### config.mk
export PLATFORM = ihp-sg13g2
export DESIGN_NAME = fetch_stage_buffered
export DESIGN_NICKNAME = d
export VERILOG_FILES = /design/src/rtl/fetch_pkg.sv /design/src/rtl/fetch_buffer.sv /design/src/rtl/fetch_stage_buffered.sv
export SDC_FILE = /design/constraint.sdc
export NUM_CORES = 1
export LEC_CHECK = 0
export BUFFER_PORTS_ARGS = -buffer_cell sg13g2_buf_1
export CAP_MARGIN = 0
export CORE_MARGIN = 22
export CORE_UTILIZATION = 59
export DETAILED_ROUTE_END_ITERATION = 7
export GPL_ROUTABILITY_DRIVEN = 0
export PLACE_DENSITY = 0.82
export SLEW_MARGIN = 20
export SYNTH_ARGS = -nofsm -noshare
export SYNTH_HDL_FRONTEND = slang
export SYNTH_HIERARCHICAL = 1
export SYNTH_SLANG_ARGS = --single-unit
### constraint.sdc
create_clock -name clk -period 6.1 [get_ports clk]
set_clock_uncertainty 0.15 [all_clocks]
set_input_delay 0.61 -clock clk [delete_from_list [all_inputs] [get_ports clk]]
set_output_delay 0.61 -clock clk [all_outputs]
set_load 0.005 [all_outputs]
### src/rtl/fetch_pkg.sv
// Shared widths and the fetch-buffer entry record for the buffered fetch stage.
package fetch_pkg;
  localparam int XLEN_DEF = 32;
  localparam int INSTR_W  = 32;
  localparam int PC_INC   = 4;

  typedef struct packed {
    logic [XLEN_DEF-1:0] pc;
    logic [INSTR_W-1:0]  instr;
    logic                filled;
  } fetchEntry_t;
endpackage

### src/rtl/fetch_buffer.sv
// In-order circular fetch buffer: slot allocated at grant, filled by response, popped at head.
// Head view is combinational (0 cycles); flush clears all slots, pointers and counts in one cycle.
module fetch_buffer
  import fetch_pkg::*;
#(
  parameter int DEPTH = 4,
  parameter int CW    = $clog2(DEPTH + 1)
) (
  input  logic                clk,
  input  logic                rst,
  input  logic                flush,
  input  logic                allocEn,
  input  logic [XLEN_DEF-1:0] allocPc,
  input  logic                fillEn,
  input  logic [INSTR_W-1:0]  fillInstr,
  input  logic                popEn,
  output logic                headVld,
  output logic [XLEN_DEF-1:0] headPc,
  output logic [INSTR_W-1:0]  headInstr,
  output logic [CW-1:0]       allocCnt,
  output logic [CW-1:0]       unfilledCnt
);
  localparam int PW = $clog2(DEPTH);

  fetchEntry_t   entries [DEPTH];
  fetchEntry_t   head;
  logic [PW-1:0] allocPtr;
  logic [PW-1:0] fillPtr;
  logic [PW-1:0] headPtr;

  assign head      = entries[headPtr];
  assign headVld   = (allocCnt != '0) && head.filled;
  assign headPc    = head.pc;
  assign headInstr = head.instr;

  // Responses fill strictly in grant order, so fillPtr trails allocPtr by unfilledCnt.
  always_ff @(posedge clk or posedge rst) begin
    if (rst) begin
      for (int i = 0; i < DEPTH; i++) entries[i] <= '0;
      allocPtr    <= '0;
      fillPtr     <= '0;
      headPtr     <= '0;
      allocCnt    <= '0;
      unfilledCnt <= '0;
    end else if (flush) begin
      for (int i = 0; i < DEPTH; i++) entries[i].filled <= 1'b0;
      allocPtr    <= '0;
      fillPtr     <= '0;
      headPtr     <= '0;
      allocCnt    <= '0;
      unfilledCnt <= '0;
    end else begin
      if (allocEn) begin
        entries[allocPtr] <= '{pc: allocPc, instr: '0, filled: 1'b0};
        allocPtr          <= allocPtr + PW'(1);
      end
      if (fillEn) begin
        entries[fillPtr].instr  <= fillInstr;
        entries[fillPtr].filled <= 1'b1;
        fillPtr                 <= fillPtr + PW'(1);
      end
      if (popEn) begin
        entries[headPtr].filled <= 1'b0;
        headPtr                 <= headPtr + PW'(1);
      end
      allocCnt    <= allocCnt + CW'(allocEn) - CW'(popEn);
      unfilledCnt <= unfilledCnt + CW'(allocEn) - CW'(fillEn);
    end
  end
endmodule

### src/rtl/fetch_stage_buffered.sv
// Fetch stage: PC, imem request/drop logic and a DEPTH-entry buffer; ValidD 1 cycle after response.
// Requests stop when buffer plus pending drops reach DEPTH; ReadyD low holds the head stable.
module fetch_stage_buffered
  import fetch_pkg::*;
#(
  parameter int              XLEN     = XLEN_DEF,
  parameter int              DEPTH    = 4,
  parameter logic [XLEN-1:0] RESET_PC = '0
) (
  input  logic               clk,
  input  logic               rst,
  input  logic               PCSourceE,
  input  logic [XLEN-1:0]    PCTargetE,
  output logic               imem_req,
  output logic [XLEN-1:0]    imem_addr,
  input  logic               imem_gnt,
  input  logic               imem_rvalid,
  input  logic [INSTR_W-1:0] imem_rdata,
  output logic               ValidD,
  input  logic               ReadyD,
  output logic [INSTR_W-1:0] InstrD,
  output logic [XLEN-1:0]    CurrentPCD,
  output logic [XLEN-1:0]    NextPCD
);
  localparam int            CW      = $clog2(DEPTH + 1);
  localparam logic [CW:0]   DEPTH_C = (CW + 1)'(DEPTH);

  logic [XLEN-1:0]    PcF;
  logic [CW-1:0]      dropCnt;
  logic [CW-1:0]      allocCnt;
  logic [CW-1:0]      unfilledCnt;
  logic [CW:0]        inFlight;
  logic               allocEn;
  logic               fillEn;
  logic               dropEn;
  logic               popEn;
  logic               headVld;
  logic [XLEN-1:0]    headPc;
  logic [INSTR_W-1:0] headInstr;

  // Slots still owed a discarded response count against capacity too.
  assign inFlight  = {1'b0, allocCnt} + {1'b0, dropCnt};
  assign imem_req  = !rst && !PCSourceE && (inFlight < DEPTH_C);
  assign imem_addr = PcF;
  assign allocEn   = imem_req && imem_gnt;
  assign dropEn    = imem_rvalid && (dropCnt != '0);
  assign fillEn    = imem_rvalid && (dropCnt == '0) && !PCSourceE;
  assign ValidD    = headVld && !PCSourceE;
  assign popEn     = ValidD && ReadyD;

  assign InstrD     = ValidD ? headInstr : '0;
  assign CurrentPCD = ValidD ? headPc : '0;
  assign NextPCD    = ValidD ? headPc + XLEN'(PC_INC) : '0;

  always_ff @(posedge clk or posedge rst) begin
    if (rst) begin
      PcF     <= RESET_PC;
      dropCnt <= '0;
    end else if (PCSourceE) begin
      // Every response still owed to a flushed slot must be discarded exactly once.
      PcF     <= PCTargetE;
      dropCnt <= dropCnt + unfilledCnt - CW'(imem_rvalid);
    end else begin
      if (allocEn) PcF <= PcF + XLEN'(PC_INC);
      if (dropEn) dropCnt <= dropCnt - CW'(1);
    end
  end

  fetch_buffer #(
    .DEPTH(DEPTH),
    .CW   (CW)
  ) u_buf (
    .clk        (clk),
    .rst        (rst),
    .flush      (PCSourceE),
    .allocEn    (allocEn),
    .allocPc    (PcF),
    .fillEn     (fillEn),
    .fillInstr  (imem_rdata),
    .popEn      (popEn),
    .headVld    (headVld),
    .headPc     (headPc),
    .headInstr  (headInstr),
    .allocCnt   (allocCnt),
    .unfilledCnt(unfilledCnt)
  );
endmodule
# Yosys cells after proc, flatten, opt, wreduce, memory -nomap -nowiden
# Index checks and enable logic that the tools add are counted.
dict set report totals {
  regBits 307
  input_bits 70
  out_inout_bits 130
  elab_cells 102
}
dict set report classes {
  add_sub_neg 13
  order_cmp 7
  muxes 39
  bitwise_logic 3
  reduce_logical 21
}
# op count
set ops {}
lappend ops {{two-way mux 260 bit} 5}
lappend ops {{bitwise mux 260 bit} 4}
lappend ops {{demux 65 bit (select 2 bit)} 4}
lappend ops {{two-way mux 65 bit} 3}
lappend ops {{two-way mux 32 bit} 5}
lappend ops {{binary-select mux 65 bit (select 2 bit)} 1}
lappend ops {{adder 32 x 3 -> 32 bit, second input constant} 2}
lappend ops {{two-way mux 33 bit} 1}
lappend ops {{logical AND 1 bit} 12}
lappend ops {{two-way mux 2 bit} 6}
lappend ops {{two-way mux 3 bit} 4}
lappend ops {{greater-or-equal comparator 3 bit, second input constant} 3}
lappend ops {{< comparator 3 x 1 -> 1 bit, second input constant} 3}
lappend ops {{inverter 2 -> 3 bit} 3}
lappend ops {{subtractor 3 x 1 -> 3 bit} 3}
lappend ops {{nonzero test 2 bit} 4}
lappend ops {{adder 2 x 1 -> 2 bit, second input constant} 3}
lappend ops {{adder 3 x 1 -> 3 bit} 2}
lappend ops {{two-way mux 1 bit} 6}
lappend ops {{nonzero test 3 bit} 2}
lappend ops {{adder 3 x 3 -> 4 bit} 1}
lappend ops {{< comparator 4 x 3 -> 1 bit, second input constant} 1}
lappend ops {{adder 3 bit} 1}
lappend ops {{zero test 3 bit} 1}
lappend ops {{other kinds (2)} 3}

# Depth between registers and ports, before layout
# Gate-level depths: netlist of the first run.
dict set report depth {
  word_depth 15
  mapped_depth 13
  mapped_depth_nobuf 8
}

# Modules after synthesis
# Netlist of the first run, hierarchy kept.
# module n_inst cells_each area_per_inst_um2 seq_area_each_um2
set by_module_without_submodules {}
lappend by_module_without_submodules {fetch_buffer 1 892 24067.7 13325.0}
lappend by_module_without_submodules {fetch_stage_buffered 1 482 6072.2 1714.6}

# Worst setup path after synthesis of the first run
# Ideal clock, no wire load.
dict set report synth_path {
  path_type {register to output}
  start {register u_buf.headPtr[0]}
  end {output NextPCD[25]}
  arrival_time_ns 1.629
  t_required_ns 5.340
  slack_ns 3.711
  path_stages_with_launch 11
  path_buffers 4
  path_cell_list {dfrbpq_1 buf_2 buf_2 mux4_1 buf_8 nand4_1 or3_2 buf_1 nor3_1 nand2_1 mux2_1}
}
dict set report synth_between {
  word_cells_on_any_way 8
  cone_classes {1 x add/sub; 4 x mux; 1 x bitwise; 2 x reduce/logical}
}
# item line_no
set synth_rtl {}
lappend synth_rtl {{start, declared} fetch_buffer.sv:29} ;# logic [PW-1:0] headPtr;
lappend synth_rtl {{start signal, assigned} fetch_buffer.sv:64} ;# headPtr <= headPtr + PW'(1);
lappend synth_rtl {{inverter 2 -> 3 bit (implied by the code)} fetch_buffer.sv:31} ;# assign head = entries[headPtr];
lappend synth_rtl {{binary-select mux 65 bit (select 2 bit)} fetch_buffer.sv:31}
lappend synth_rtl {{two-way mux 65 bit (implied by the code) (2 in a row)} fetch_buffer.sv:31}
lappend synth_rtl {{net headPc[2]} fetch_stage_buffered.sv:38} ;# logic [XLEN-1:0] headPc;
lappend synth_rtl {{adder 32 x 3 -> 32 bit} fetch_stage_buffered.sv:53} ;# assign NextPCD = ValidD ? headPc + XLEN'(PC_INC) : '0;
lappend synth_rtl {{two-way mux 32 bit} fetch_stage_buffered.sv:53}
lappend synth_rtl {{end, declared} fetch_stage_buffered.sv:23} ;# output logic [XLEN-1:0] NextPCD
# The timed path passes the listed nets, and every way through them passes these cells. The select of a mux whose other input is x is not followed.

# Worst setup path in the final report of the first run
dict set report layout_path {
  start {register u_buf.headPtr[0]}
  end {output NextPCD[31]}
}
# Same word-level chain as after synthesis.

==> metrics.md, run 1 <==
| Metric | Value |
|---|---|
| Synth Cell Area | 30100 um2 |
| H-tree levels | 3 |
| Syn nets | 1444 |
| TritonCTS Sinks | 307 |
| Leakage | 1320 nW |
| GRT Resource Usage Total | 10.5% |
| TritonCTS clock tree | done |
| Max Cap Viol | 0 |
| Die height | 270 um |
| Buf/Inv on CP | 3 |
| CTS clk-pin slew, worst paths | 0.02 ns |
| CTS max path bufs | 3 |
| CP Capture Type | output pin |
| Taps Inserted | 0 |
| Outcome | finished, final reports clean |
| Vias in the first global route | 12.3k |
| Cell count after synthesis | 1374 |
| DRC violations left | 0 |
| Post-DRT Antenna Nets | 0 |
| Fin area | 32900 um2 |
| WP data required | 5.34 ns |
| Max FO, Critical Path | 8 |
| Crit-path most repeated cell | buf_1 |
| Synth Register Bits | 307 |
| Row count | 59 |
| DR WL/cell | 35.2 um |
| Area grow syn2layout | 9.05% |
| Hold crit path type | flop to flop |
| Pre-antenna DRT Iters | 4 |
| Critical Path Stages | 9 |
| Port Buffer Count | 199 |
| Grt ovf | 0 |
| Worst-margin pin slew | 0.587 ns |
| Critical path type | flop to output pin |
| Largest net degree at the start of global routing | 9 |
| Final number of max-transition violations | 0 |
| Largest delay share family, worst path | simple AND/OR/NAND/NOR gates |
| Yosys cell types | 39 |
| Vias | 12.1k |
| Die X | 270 um |
| Synthesis Warnings | 4 |
| CP peak stage delay | 0.42 ns |
| F_max | 0.259 GHz |
| Drt total wl | 59.5 mm |
| RSZ-0062 raised after global routing | no |
| Worst EP arrival | 3.10 ns |
| Ports | 200 |
| Final period util | 63.2% |
| Initial antenna violation count | 0 |
| Core ar. | 50300 um2 |
| Sequential share of the synthesized area | 49.9% |
| Slowest stage cell, crit path | buf_1 |
| Final-layout fill cell count | 2212 |
| Critical path launch point type | flop |
| Layout cell share with drive strength beyond 1 | 3.79% |
| First-pass GRT wire length | 90.8 mm |
| Pins over their fanout limit | 0 |
| Fin crit period | 3.86 ns |
| Mapped Avg Cell Area | 21.9 um2 |
| PD cells | 170 nW/um2 |
| Setup bufs post-CTS | 0 |
| Initial Util | 59.9% |
| Relative slew slack | 76.6% |
| R2R cell count | 12 |
| Die area | 72900 um2 |
| Post_cts resized | 0 |
| DP Area | 30800 um2 |
| Endpoints failing setup | 0 |
| ANT cells | 0 |
| Worst path cell trace | buf_1 -> buf_1 -> mux4_1 -> nand4_1 -> nor4_1 -> nand4_1 -> xor2_1 -> nor2_1 -> buf_1 |
| HPWL after detailed placement | 45.4 mm |
| Fin. Hold Viols | 0 |
| Setup_tns | 0 ns |
| Final #Nets | 1759 |
| Worst hold path depth | 1 |
| # hold bufs at CTS | 0 |
| Via density | 7.17 |
| Later-pin clock latency in the skew report | 0.31 ns |
| Iteration-0 DRC Markers | 698 |
| Cts bufs inserted | 48 |
| VDD IR-drop max | 1.77 mV |
| Root buffer cell | buf_8 |
cell usage after synthesis (all sizes together):
cell type,n,area share [%]
xnor2,29,1.4
a22oi,25,0.90
buf,131,7.4
nand2,47,1.2
a221oi,4,0.19
xor2,15,0.72
a21o,134,5.6
nor2,54,1.3
or3,7,0.30
nor4,15,0.61
nand2b,9,0.27
o21ai,37,1.1
or4,3,0.14
or2,8,0.25
mux2,141,8.5
mux4,65,8.2
dfrbpq,307,50
nor3,21,0.68
nand3b,1,0.042
and3,131,5.5
and2,79,2.4
nand3,28,0.84
inv,21,0.38
nor2b,25,0.79
nand4,19,0.69
a21oi,11,0.35
and4,7,0.34
report_power, final:
group	internal (mW)	switching, mW	total (mW)
clock	1.08	0.582	1.66
combinational	0.361	0.326	0.687
sequential	3.12	0.120	3.24
logic make-up (layout without fill, tap and decap cells):
kind of cell / after synthesis / after routing / share of synthesized area, %
AO/OA/AOI/OAI: 211 / 211 / 8.20
XOR/XNOR: 44 / 44 / 2.12
buffers and inverters: 152 / 467 / 7.74
flip-flops: 307 / 307 / 49.9
multiplexers: 206 / 206 / 16.7
AND/OR/NAND/NOR: 454 / 454 / 15.3
stage by stage:
step | util, % | hold WS (ns) | setup WS [ns] | std cells | total power [mW]
after floorplan | - | 0.139 | 0.540 | 1374 | 3.80
after global placement | 61.2 | 0.147 | 2.68 | 1639 | 3.90
after detailed placement | 61.2 | 0.151 | 2.61 | 1639 | 3.94
after CTS | 65.3 | 0.158 | 2.22 | 1689 | 5.59
after global routing | 65.3 | 0.162 | 2.02 | 1689 | 5.74
final | 65.3 | 0.156 | 2.24 | 1689 | 5.59
worst reg2reg max path, stage delays in order (launching register included):
cell and delay [ns]:
dfrbpq_1 0.36, mux4_1 0.25, nor2b_1 0.12, nand2b_1 0.19, inv_1 0.14, buf_1 0.25
buf_1 0.25, buf_1 0.21, buf_1 0.18, and2_1 0.24, nor2b_1 0.18, mux2_1 0.14
mux2_1 0.17
final timing paths:
| path | start | end | slack, ns |
|---|---|---|---|
| max | u_buf/headPtr[0] | NextPCD[31] | 2.24 |
| max reg2reg | u_buf/headPtr[0] | u_buf/allocCnt[1] | 3.15 |
| min | u_buf/entries[162] | u_buf/entries[162] | 0.16 |
| min reg2reg | u_buf/entries[162] | u_buf/entries[162] | 0.16 |
| min in group asynchronous | rst | u_buf/allocCnt[2] | 0.51 |
| max in group asynchronous | rst | u_buf/entries[166] | 3.63 |
flip-flops by register name, indices dropped and copies added, names as in the netlist:
signal	cells
imem_addr	32
u_buf/allocCnt	3
dropCnt	3
u_buf/entries	260
u_buf/headPtr	2
u_buf/allocPtr	2
u_buf/unfilledCnt	3
u_buf/fillPtr	2
layer usage:
layer   GRT usage, %  vias to the layer above  routed length [um]
Metal3          16.0                      352               26100
Metal1             -                     5889                   -
Metal4         0.362                        2                2180
Metal5             0                        -                   7
Metal2          26.6                     5865               31200
final cells by class:
| class | count | area (um2) | area share (%) |
|---|---|---|---|
| sequential | 307 | 15000 | 45.8 |
| multi-input combinational | 915 | 12800 | 38.8 |
| inverter | 21 | 114 | 0.348 |
| clock buffer | 50 | 2070 | 6.30 |
| timing repair buffer | 396 | 2870 | 8.74 |
cell usage in the layout (no fill, tap or decap), drive strengths merged:
cell type | synthesis | layout
nor2b | 25 | 25
xnor2 | 29 | 29
buf | 131 | 446
nand2b | 9 | 9
dfrbpq | 307 | 307
a21o | 134 | 134
a221oi | 4 | 4
xor2 | 15 | 15
nand4 | 19 | 19
nand2 | 47 | 47
nor3 | 21 | 21
nand3b | 1 | 1
nor4 | 15 | 15
or3 | 7 | 7
nand3 | 28 | 28
and3 | 131 | 131
and4 | 7 | 7
a22oi | 25 | 25
mux4 | 65 | 65
and2 | 79 | 79
a21oi | 11 | 11
inv | 21 | 21
mux2 | 141 | 141
o21ai | 37 | 37
nor2 | 54 | 54
or2 | 8 | 8
or4 | 3 | 3
No activity file was read; power rests on OpenSTA's default activity.
==> run 2: changes to the inputs <==
--- a/config.mk
+++ b/config.mk
@@ -5,10 +5,11 @@
 export SDC_FILE = /design/constraint.sdc
 export NUM_CORES = 1
 export LEC_CHECK = 0
+export ABC_AREA = 1
 export BUFFER_PORTS_ARGS = -buffer_cell sg13g2_buf_1
 export CAP_MARGIN = 0
 export CORE_MARGIN = 22
-export CORE_UTILIZATION = 59
+export CORE_UTILIZATION = 58
 export DETAILED_ROUTE_END_ITERATION = 7
 export GPL_ROUTABILITY_DRIVEN = 0
 export PLACE_DENSITY = 0.82
==> constraint.sdc (replaced) <==
create_clock -name clk -period 4 [get_ports clk]
set_clock_uncertainty 0.15 [all_clocks]
set_input_delay 0.4 -clock clk [delete_from_list [all_inputs] [get_ports clk]]
set_output_delay 0.4 -clock clk [all_outputs]
set_load 0.005 [all_outputs]
==> metrics.md, run 2 <==
| Metric | Value |
|---|---|
| Outcome | finished, final reports clean (unchanged) |
| First-pass GRT wire length | 95.7 mm (was 90.8 mm) |
| TritonCTS Sinks | 307 (unchanged) |
| CTS clk-pin slew, worst paths | 0.03 ns (was 0.02 ns) |
| Synth Cell Area | 27700 um2 (was 30100 um2) |
| Die height | 262 um (was 270 um) |
| Most common cell after layout, fill and taps aside | buf_1 (unchanged) |
| Fin. Hold Viols | 0 (unchanged) |
| Yosys cell types | 28 (was 39) |
| Synth area leader | dfrbpq_1 (unchanged) |
| Row count | 57 (was 59) |
| Seq pwr share | 57.9% (about the same) |
| Taps Inserted | 0 (unchanged) |
| Comb power frac | 12.1% (was 12.3%) |
| F_max | 0.265 GHz |
| Mapped Avg Cell Area | 15.6 um2 (was 21.9 um2) |
| Relative slew slack | 78.9% (was 76.6%) |
| Die X | 262 um (was 270 um) |
| Critical path launch point type | flop (unchanged) |
| Post-DRT Antenna Nets | 0 (unchanged) |
| Int Pwr | 6.74 mW (was 4.56 mW) |
| Final core occ | 67.5% (was 65.3%) |
| Endpoints failing setup | 0 (unchanged) |
| Multi-input logic area | 10100 um2 (was 12800 um2) |
| TritonCTS clock tree | done (unchanged) |
| Worst EP arrival | 3.23 ns (was 3.10 ns) |
| Hold crit path type | flop to flop (unchanged) |
| Vias in the first global route | 13.9k (was 12.3k) |
| Drt total wl | 62.4 mm (was 59.5 mm) |
| Sequential share of the synthesized area | 54.3% (was 49.9%) |
| Sw Pwr | 1.64 mW (was 1.03 mW) |
| Initial Util | 59.0% (was 59.9%) |
| Area grow syn2layout | 14.4% (was 9.05%) |
| Max Cap Viol | 0 (unchanged) |
| Cell count after synthesis | 1780 (was 1374) |
| Largest register by flop count | u_buf/entries (unchanged) |
| Root buffer cell | buf_8 (unchanged) |
| DR WL/cell | 29.2 um (was 35.2 um) |
| Sw Ratio | 19.5% (was 18.4%) |
| Post-route setup slack | 0.220 ns (was 2.24 ns) |
| Pre-antenna DRT Iters | 5 (was 4) |
| ANT cells | 0 (unchanged) |
| Die area | 68900 um2 (was 72900 um2) |
| Initial antenna violation count | 0 (unchanged) |
| Max FO, Critical Path | 8 (unchanged) |
| Syn nets | 1850 (was 1444) |
| Ports | 200 (unchanged) |
| HPWL after detailed placement | 46.9 mm (was 45.4 mm) |
| CTS max path bufs | 3 (unchanged) |
| Clock power share | 30.0% (was 29.8%) |
| Most frequent cell after synthesis | dfrbpq_1 (unchanged) |
| Final Instance Count excl. Fillers | 2135 (was 1689) |
| Final number of max-transition violations | 0 (unchanged) |
| Largest net degree at the start of global routing | 9 (unchanged) |
| H-tree levels | 3 (unchanged) |
| Later-pin clock latency in the skew report | 0.30 ns (was 0.31 ns) |
| Grt ovf | 0 (unchanged) |
| Total Power | 8.38 mW (was 5.59 mW) |
| Critical path type | flop to output pin (unchanged) |
| VDD IR-drop max | 7.50 mV (was 1.77 mV) |
| Fin crit period | 3.78 ns |
| Pins over their fanout limit | 0 (unchanged) |
| Post-synth top cells | dfrbpq_1, o21ai_1, nand2_1 (was dfrbpq_1, mux2_1, a21o_1) |
| CP Capture Type | output pin (unchanged) |
| Flip-flop count of the largest register after layout | 260 (unchanged) |
| Worst-margin pin slew | 0.529 ns (was 0.587 ns) |
| Final #Nets | 2205 (was 1759) |
| Top_reg_cell synth | dfrbpq_1 (unchanged) |
| Port Buffer Count | 199 (unchanged) |
| DP Worst Slack | 0.0917 ns (was 2.61 ns) |
| WP data required | 3.45 ns (was 5.34 ns) |
| Post-placement cell count | 2068 (was 1639) |
| Iteration-0 DRC Markers | 1142 (was 698) |
| GRT Resource Usage Total | 11.6% (was 10.5%) |
| Share of the synthesized area in the top cell type | 54.3% (was 49.9%) |
| Leakage | 1160 nW (was 1320 nW) |
| PD cells | 265 nW/um2 (was 170 nW/um2) |
| Cts bufs inserted | 48 (unchanged) |
| Synth Register Bits | 307 (unchanged) |
| Via density | 6.72 (was 7.17) |
| Largest cells by area after synthesis | dfrbpq_1, o21ai_1, nand2_1, a22oi_1, nand3_1 (was dfrbpq_1, mux2_1, mux4_1, a21o_1, and3_1) |
| Commonest non-fill, non-tap cells in the layout | buf_1, dfrbpq_1, o21ai_1 (was buf_1, dfrbpq_1, mux2_1) |
| Vias | 14.3k (was 12.1k) |
| Final period util | 94.5% |
| Core ar. | 47000 um2 (was 50300 um2) |
| Final-layout fill cell count | 2168 (was 2212) |
| Synthesis Warnings | 4 (unchanged) |
| Layout cell share with drive strength beyond 1 | 4.22% (was 3.79%) |
| DRC violations left | 0 (unchanged) |
| Reg area | 15000 um2 (about the same) |
==> run 2: cell types whose count changed in the layout (fill, tap and decap cells not counted), sizes merged, moves of 76 or more <==
cell   delta
o21ai   +255
and2     -76
a21o    -134
nand3   +131
a22oi   +131
inv     +212
nand2   +208
mux2    -139
and3    -131
==> run 2: power by group through the flow <==
| stage | Clock, mW | Sequential (mW) | Combinational (mW) |
|---|---|---|---|
| final | 2.52 | 4.85 | 1.01 |
| after global routing | 2.63 | 4.88 | 1.12 |
| after CTS | 2.53 | 4.84 | 0.994 |
| after detailed placement | 0 | 4.87 | 0.976 |
| after global placement | 0 | 4.86 | 0.939 |
| after floorplan | 0 | 4.83 | 0.745 |
==> run 2: area by class of cell <==
cell class                      instances  share of cell area, %
Inverter                              233                   4.03
Sequential cell                       307                   47.5
Multi-Input combinational cell       1114                   32.0
Timing Repair Buffer                  431                   9.93
Clock buffer                           50                   6.54
==> run 2: worst max-delay path, cell delays in order (launching register included) <==
cell and delay (ns):
dfrbpq_1 0.23, inv_1 0.09, nor2_2 0.09, buf_2 0.11, buf_1 0.08, buf_1 0.12, buf_2 0.15, a22oi_1 0.08
nand2_1 0.09, nand3_1 0.15, nor2_2 0.12, nand2_2 0.08, nor2_2 0.10, nand3_1 0.13, nor3_2 0.13, nand4_1 0.14
buf_2 0.11, nor3_2 0.13, nand2_2 0.09, nor3_2 0.14, nand2_1 0.10, nor3_2 0.12, and2_1 0.12, nor2_1 0.04
nor2_1 0.08, buf_1 0.10
==> run 2: worst paths after layout <==
check / slack (ns) / to / startpoint / depth (start not counted)
worst max-delay path: 0.22 / NextPCD[29] / u_buf/headPtr[1] / 25
worst min-delay path: 0.14 / u_buf/entries[128] / u_buf/entries[128] / 2
worst max register to register: 0.83 / imem_addr[31] / imem_addr[2] / 14
worst min register to register: 0.14 / u_buf/entries[128] / u_buf/entries[128] / 2
max in group asynchronous: 2.27 / u_buf/entries[131] / rst / 7
min in group asynchronous: 0.28 / u_buf/allocCnt[0] / rst / 2
==> run 2: metrics by stage <==
| stage | area [um2] | hold WS, ns | TNS (ns) |
|---|---|---|---|
| detailed placement | 29400 | 0.131 | 0 |
| finish | 31700 | 0.137 | 0 |
| CTS | 31600 | 0.114 | 0 |
| global placement | 29400 | 0.127 | 0 |
| floorplan | 27700 | 0.118 | 0 |
| global route | 31700 | 0.103 | -0.0483 |
==> run 2: what timing repair did <==
item	4_1_cts	5_1_grt
hold endpoints to repair	0	0
setup endpoints to repair	6	8
hold buffers	0	0
gates resized for setup	5	12
setup buffers	8	9
pin swaps	5	10
==> run 2: routing by layer <==
layer / track usage (%) / routed length (um)
Metal2: 28.5 / 30400
Metal3: 18.4 / 27800
Metal4: 0.449 / 4000
Metal5: 0 / 99
==> run 2: kinds of logic (layout without fill, tap and decap cells) <==
kind of cell / Yosys count / count (layout) / synth area share, %
AND/OR/NAND/NOR: 615 / 615 / 18.4
AO/OA/AOI/OAI: 469 / 469 / 16.5
buffers and inverters: 359 / 714 / 9.15
flip-flops: 307 / 307 / 54.3
XOR/XNOR: 28 / 28 / 1.47
multiplexers: 2 / 2 / 0.131
==> run 3: changes to the inputs <==
--- a/config.mk
+++ b/config.mk
@@ -11,7 +11,6 @@
 export CORE_MARGIN = 22
 export CORE_UTILIZATION = 58
 export DETAILED_ROUTE_END_ITERATION = 7
-export GPL_ROUTABILITY_DRIVEN = 0
 export PLACE_DENSITY = 0.82
 export SLEW_MARGIN = 20
 export SYNTH_ARGS = -nofsm -noshare
==> constraint.sdc (replaced) <==
create_clock -name clk -period 4 [get_ports clk]
set_clock_uncertainty 0.15 [all_clocks]
set_input_delay 0 -clock clk [delete_from_list [all_inputs] [get_ports clk]]
set_output_delay 0 -clock clk [all_outputs]
set_load 0.005 [all_outputs]
==> metrics.md, run 3 (synthesis results as in run 2) <==
| Metric | Value |
|---|---|
| H-tree levels | 3 (unchanged) |
| Iteration-0 DRC Markers | 1115 (was 1142) |
| Largest register by flop count | u_buf/entries (unchanged) |
| CTS max path bufs | 3 (unchanged) |
| CP Capture Type | output pin (unchanged) |
| Largest net degree at the start of global routing | 9 (unchanged) |
| Flip-flop count of the largest register after layout | 260 (unchanged) |
| VDD IR-drop max | 3.14 mV (was 7.50 mV) |
| Critical path launch point type | flop (unchanged) |
| Port Buffer Count | 199 (unchanged) |
| Initial Util | 59.0% (unchanged) |
| Pre-antenna DRT Iters | 5 (unchanged) |
| Slowest stage cell, crit path | dfrbpq_1 (unchanged) |
| Die height | 262 um (unchanged) |
| DR WL/cell | 29.4 um (was 29.2 um) |
| DRC violations left | 0 (unchanged) |
| WP data required | 3.85 ns (was 3.45 ns) |
| TritonCTS clock tree | done (unchanged) |
| Drt total wl | 64.5 mm (was 62.4 mm) |
| Relative slew slack | 80.0% (was 78.9%) |
| Critical path type | flop to output pin (unchanged) |
| Initial antenna violation count | 0 (unchanged) |
| Post-placement cell count | 2060 (was 2068) |
| CTS clk-pin slew, worst paths | 0.03 ns (about the same) |
| Core ar. | 47000 um2 (unchanged) |
| Max FO, Critical Path | 5 (was 8) |
| Row count | 57 (unchanged) |
| CP peak stage delay | 0.22 ns (was 0.23 ns) |
| First-pass GRT wire length | 99.9 mm (was 95.7 mm) |
| Leakage | 1120 nW (was 1160 nW) |
| Taps Inserted | 0 (unchanged) |
| Post-DRT Antenna Nets | 0 (unchanged) |
| GRT Resource Usage Total | 12.0% (was 11.6%) |
| HPWL after detailed placement | 46.9 mm (about the same) |
| Fin crit period | 3.76 ns (was 3.78 ns) |
| Final core occ | 69.8% (was 67.5%) |
| Final #Nets | 2264 (was 2205) |
| PD cells | 258 nW/um2 (was 265 nW/um2) |
| Grt ovf | 0 (unchanged) |
| Vias | 14.8k (was 14.3k) |
| F_max | 0.266 GHz (was 0.265 GHz) |
| Endpoints failing setup | 0 (unchanged) |
| Ports | 200 (unchanged) |
| Final period util | 94.1% (was 94.5%) |
| Most common cell after layout, fill and taps aside | buf_1 (unchanged) |
| Hold crit path type | input port to flop (was flop to flop) |
| Final Instance Count excl. Fillers | 2194 (was 2135) |
| Later-pin clock latency in the skew report | 0.31 ns (was 0.30 ns) |
| DP Worst Slack | 0.508 ns (was 0.0917 ns) |
| Routability cong. | 0.579 |
| Worst EP arrival | 3.61 ns (was 3.23 ns) |
| Cts bufs inserted | 48 (unchanged) |
| Reg2Reg Setup Slack | 0.81 ns (was 0.83 ns) |
| Worst-margin pin slew | 0.501 ns (was 0.529 ns) |
| TritonCTS Sinks | 307 (unchanged) |
| Root buffer cell | buf_8 (unchanged) |
| Area grow syn2layout | 18.4% (was 14.4%) |
| Final number of max-transition violations | 0 (unchanged) |
| Max Cap Viol | 0 (unchanged) |
| Commonest non-fill, non-tap cells in the layout | buf_1, dfrbpq_1, o21ai_1 (unchanged) |
| Fin. Hold Viols | 0 (unchanged) |
| Total Power | 8.44 mW (was 8.38 mW) |
| Layout cell share with drive strength beyond 1 | 3.83% (was 4.22%) |
| Via density | 6.75 (was 6.72) |
| Outcome | finished, final reports clean (unchanged) |
| Die area | 68900 um2 (unchanged) |
| Die X | 262 um (unchanged) |
| Post-route setup slack | 0.236 ns (was 0.220 ns) |
| ANT cells | 0 (unchanged) |
| Pins over their fanout limit | 0 (unchanged) |
| Vias in the first global route | 14.3k (was 13.9k) |
[run 3: area by class of cell]
type                    instances  area (um2)
fillers                      2062       14200
inverters                     233        1270
flip-flops and latches        307       15000
multi-input cells            1114       10100
repair buffers                490        4270
clock buffers                  50        2070
[run 3: final timing paths]
kind                                            to                from  depth (start not counted)
worst max-delay path                   NextPCD[28]    u_buf/headPtr[1]                         26
worst min-delay path                 imem_addr[25]            imem_gnt                          4
worst max register to register       imem_addr[31]        imem_addr[4]                         14
worst min register to register  u_buf/entries[191]  u_buf/entries[191]                          2
max in group asynchronous       u_buf/entries[139]                 rst                          8
min in group asynchronous        u_buf/allocCnt[0]                 rst                          3
[run 3: what timing repair did]
| item | 4_1_cts | 5_1_grt |
|---|---|---|
| hold buffers | 76 | 0 |
| endpoints found under the setup margin | 0 | 5 |
| resized for setup | 0 | 12 |
| setup buffers | 0 | 8 |
| endpoints found under the hold margin | 179 | 0 |
[run 3: routing by layer]
metal   global-route usage, %  vias to the layer above  wire length [um]
Metal1                      -                     7036                 -
Metal4                  0.354                       20              3740
Metal3                   18.5                      686             28200
Metal5                 0.0903                        -               240
Metal2                   30.5                     7059             32300
[run 3: power by group]
part	switching, mW	internal (mW)	total (mW)
Clock	0.883	1.65	2.53
Combinational	0.573	0.485	1.06
Sequential	0.199	4.65	4.85
[run 3: stage by stage]
stage / cell area (um2) / setup TNS [ns] / hold WS, ns
2_1_floorplan: 27700 / 0 / -0.0497
3_3_place_gp: 29400 / 0 / 0.0408
3_5_place_dp: 29400 / 0 / 0.0383
4_1_cts: 32700 / 0 / 0.00688
5_1_grt: 32800 / -0.118 / 0.0325
6_report: 32800 / 0 / 0.0307
[run 3: critical path: cells and delay by family (launching register included)]
kind / cells / cell delay [ns]
AO/OA/AOI/OAI: 2 / 0.14
buffers and inverters: 5 / 0.57
flip-flops: 1 / 0.22
AND/OR/NAND/NOR: 19 / 2.35
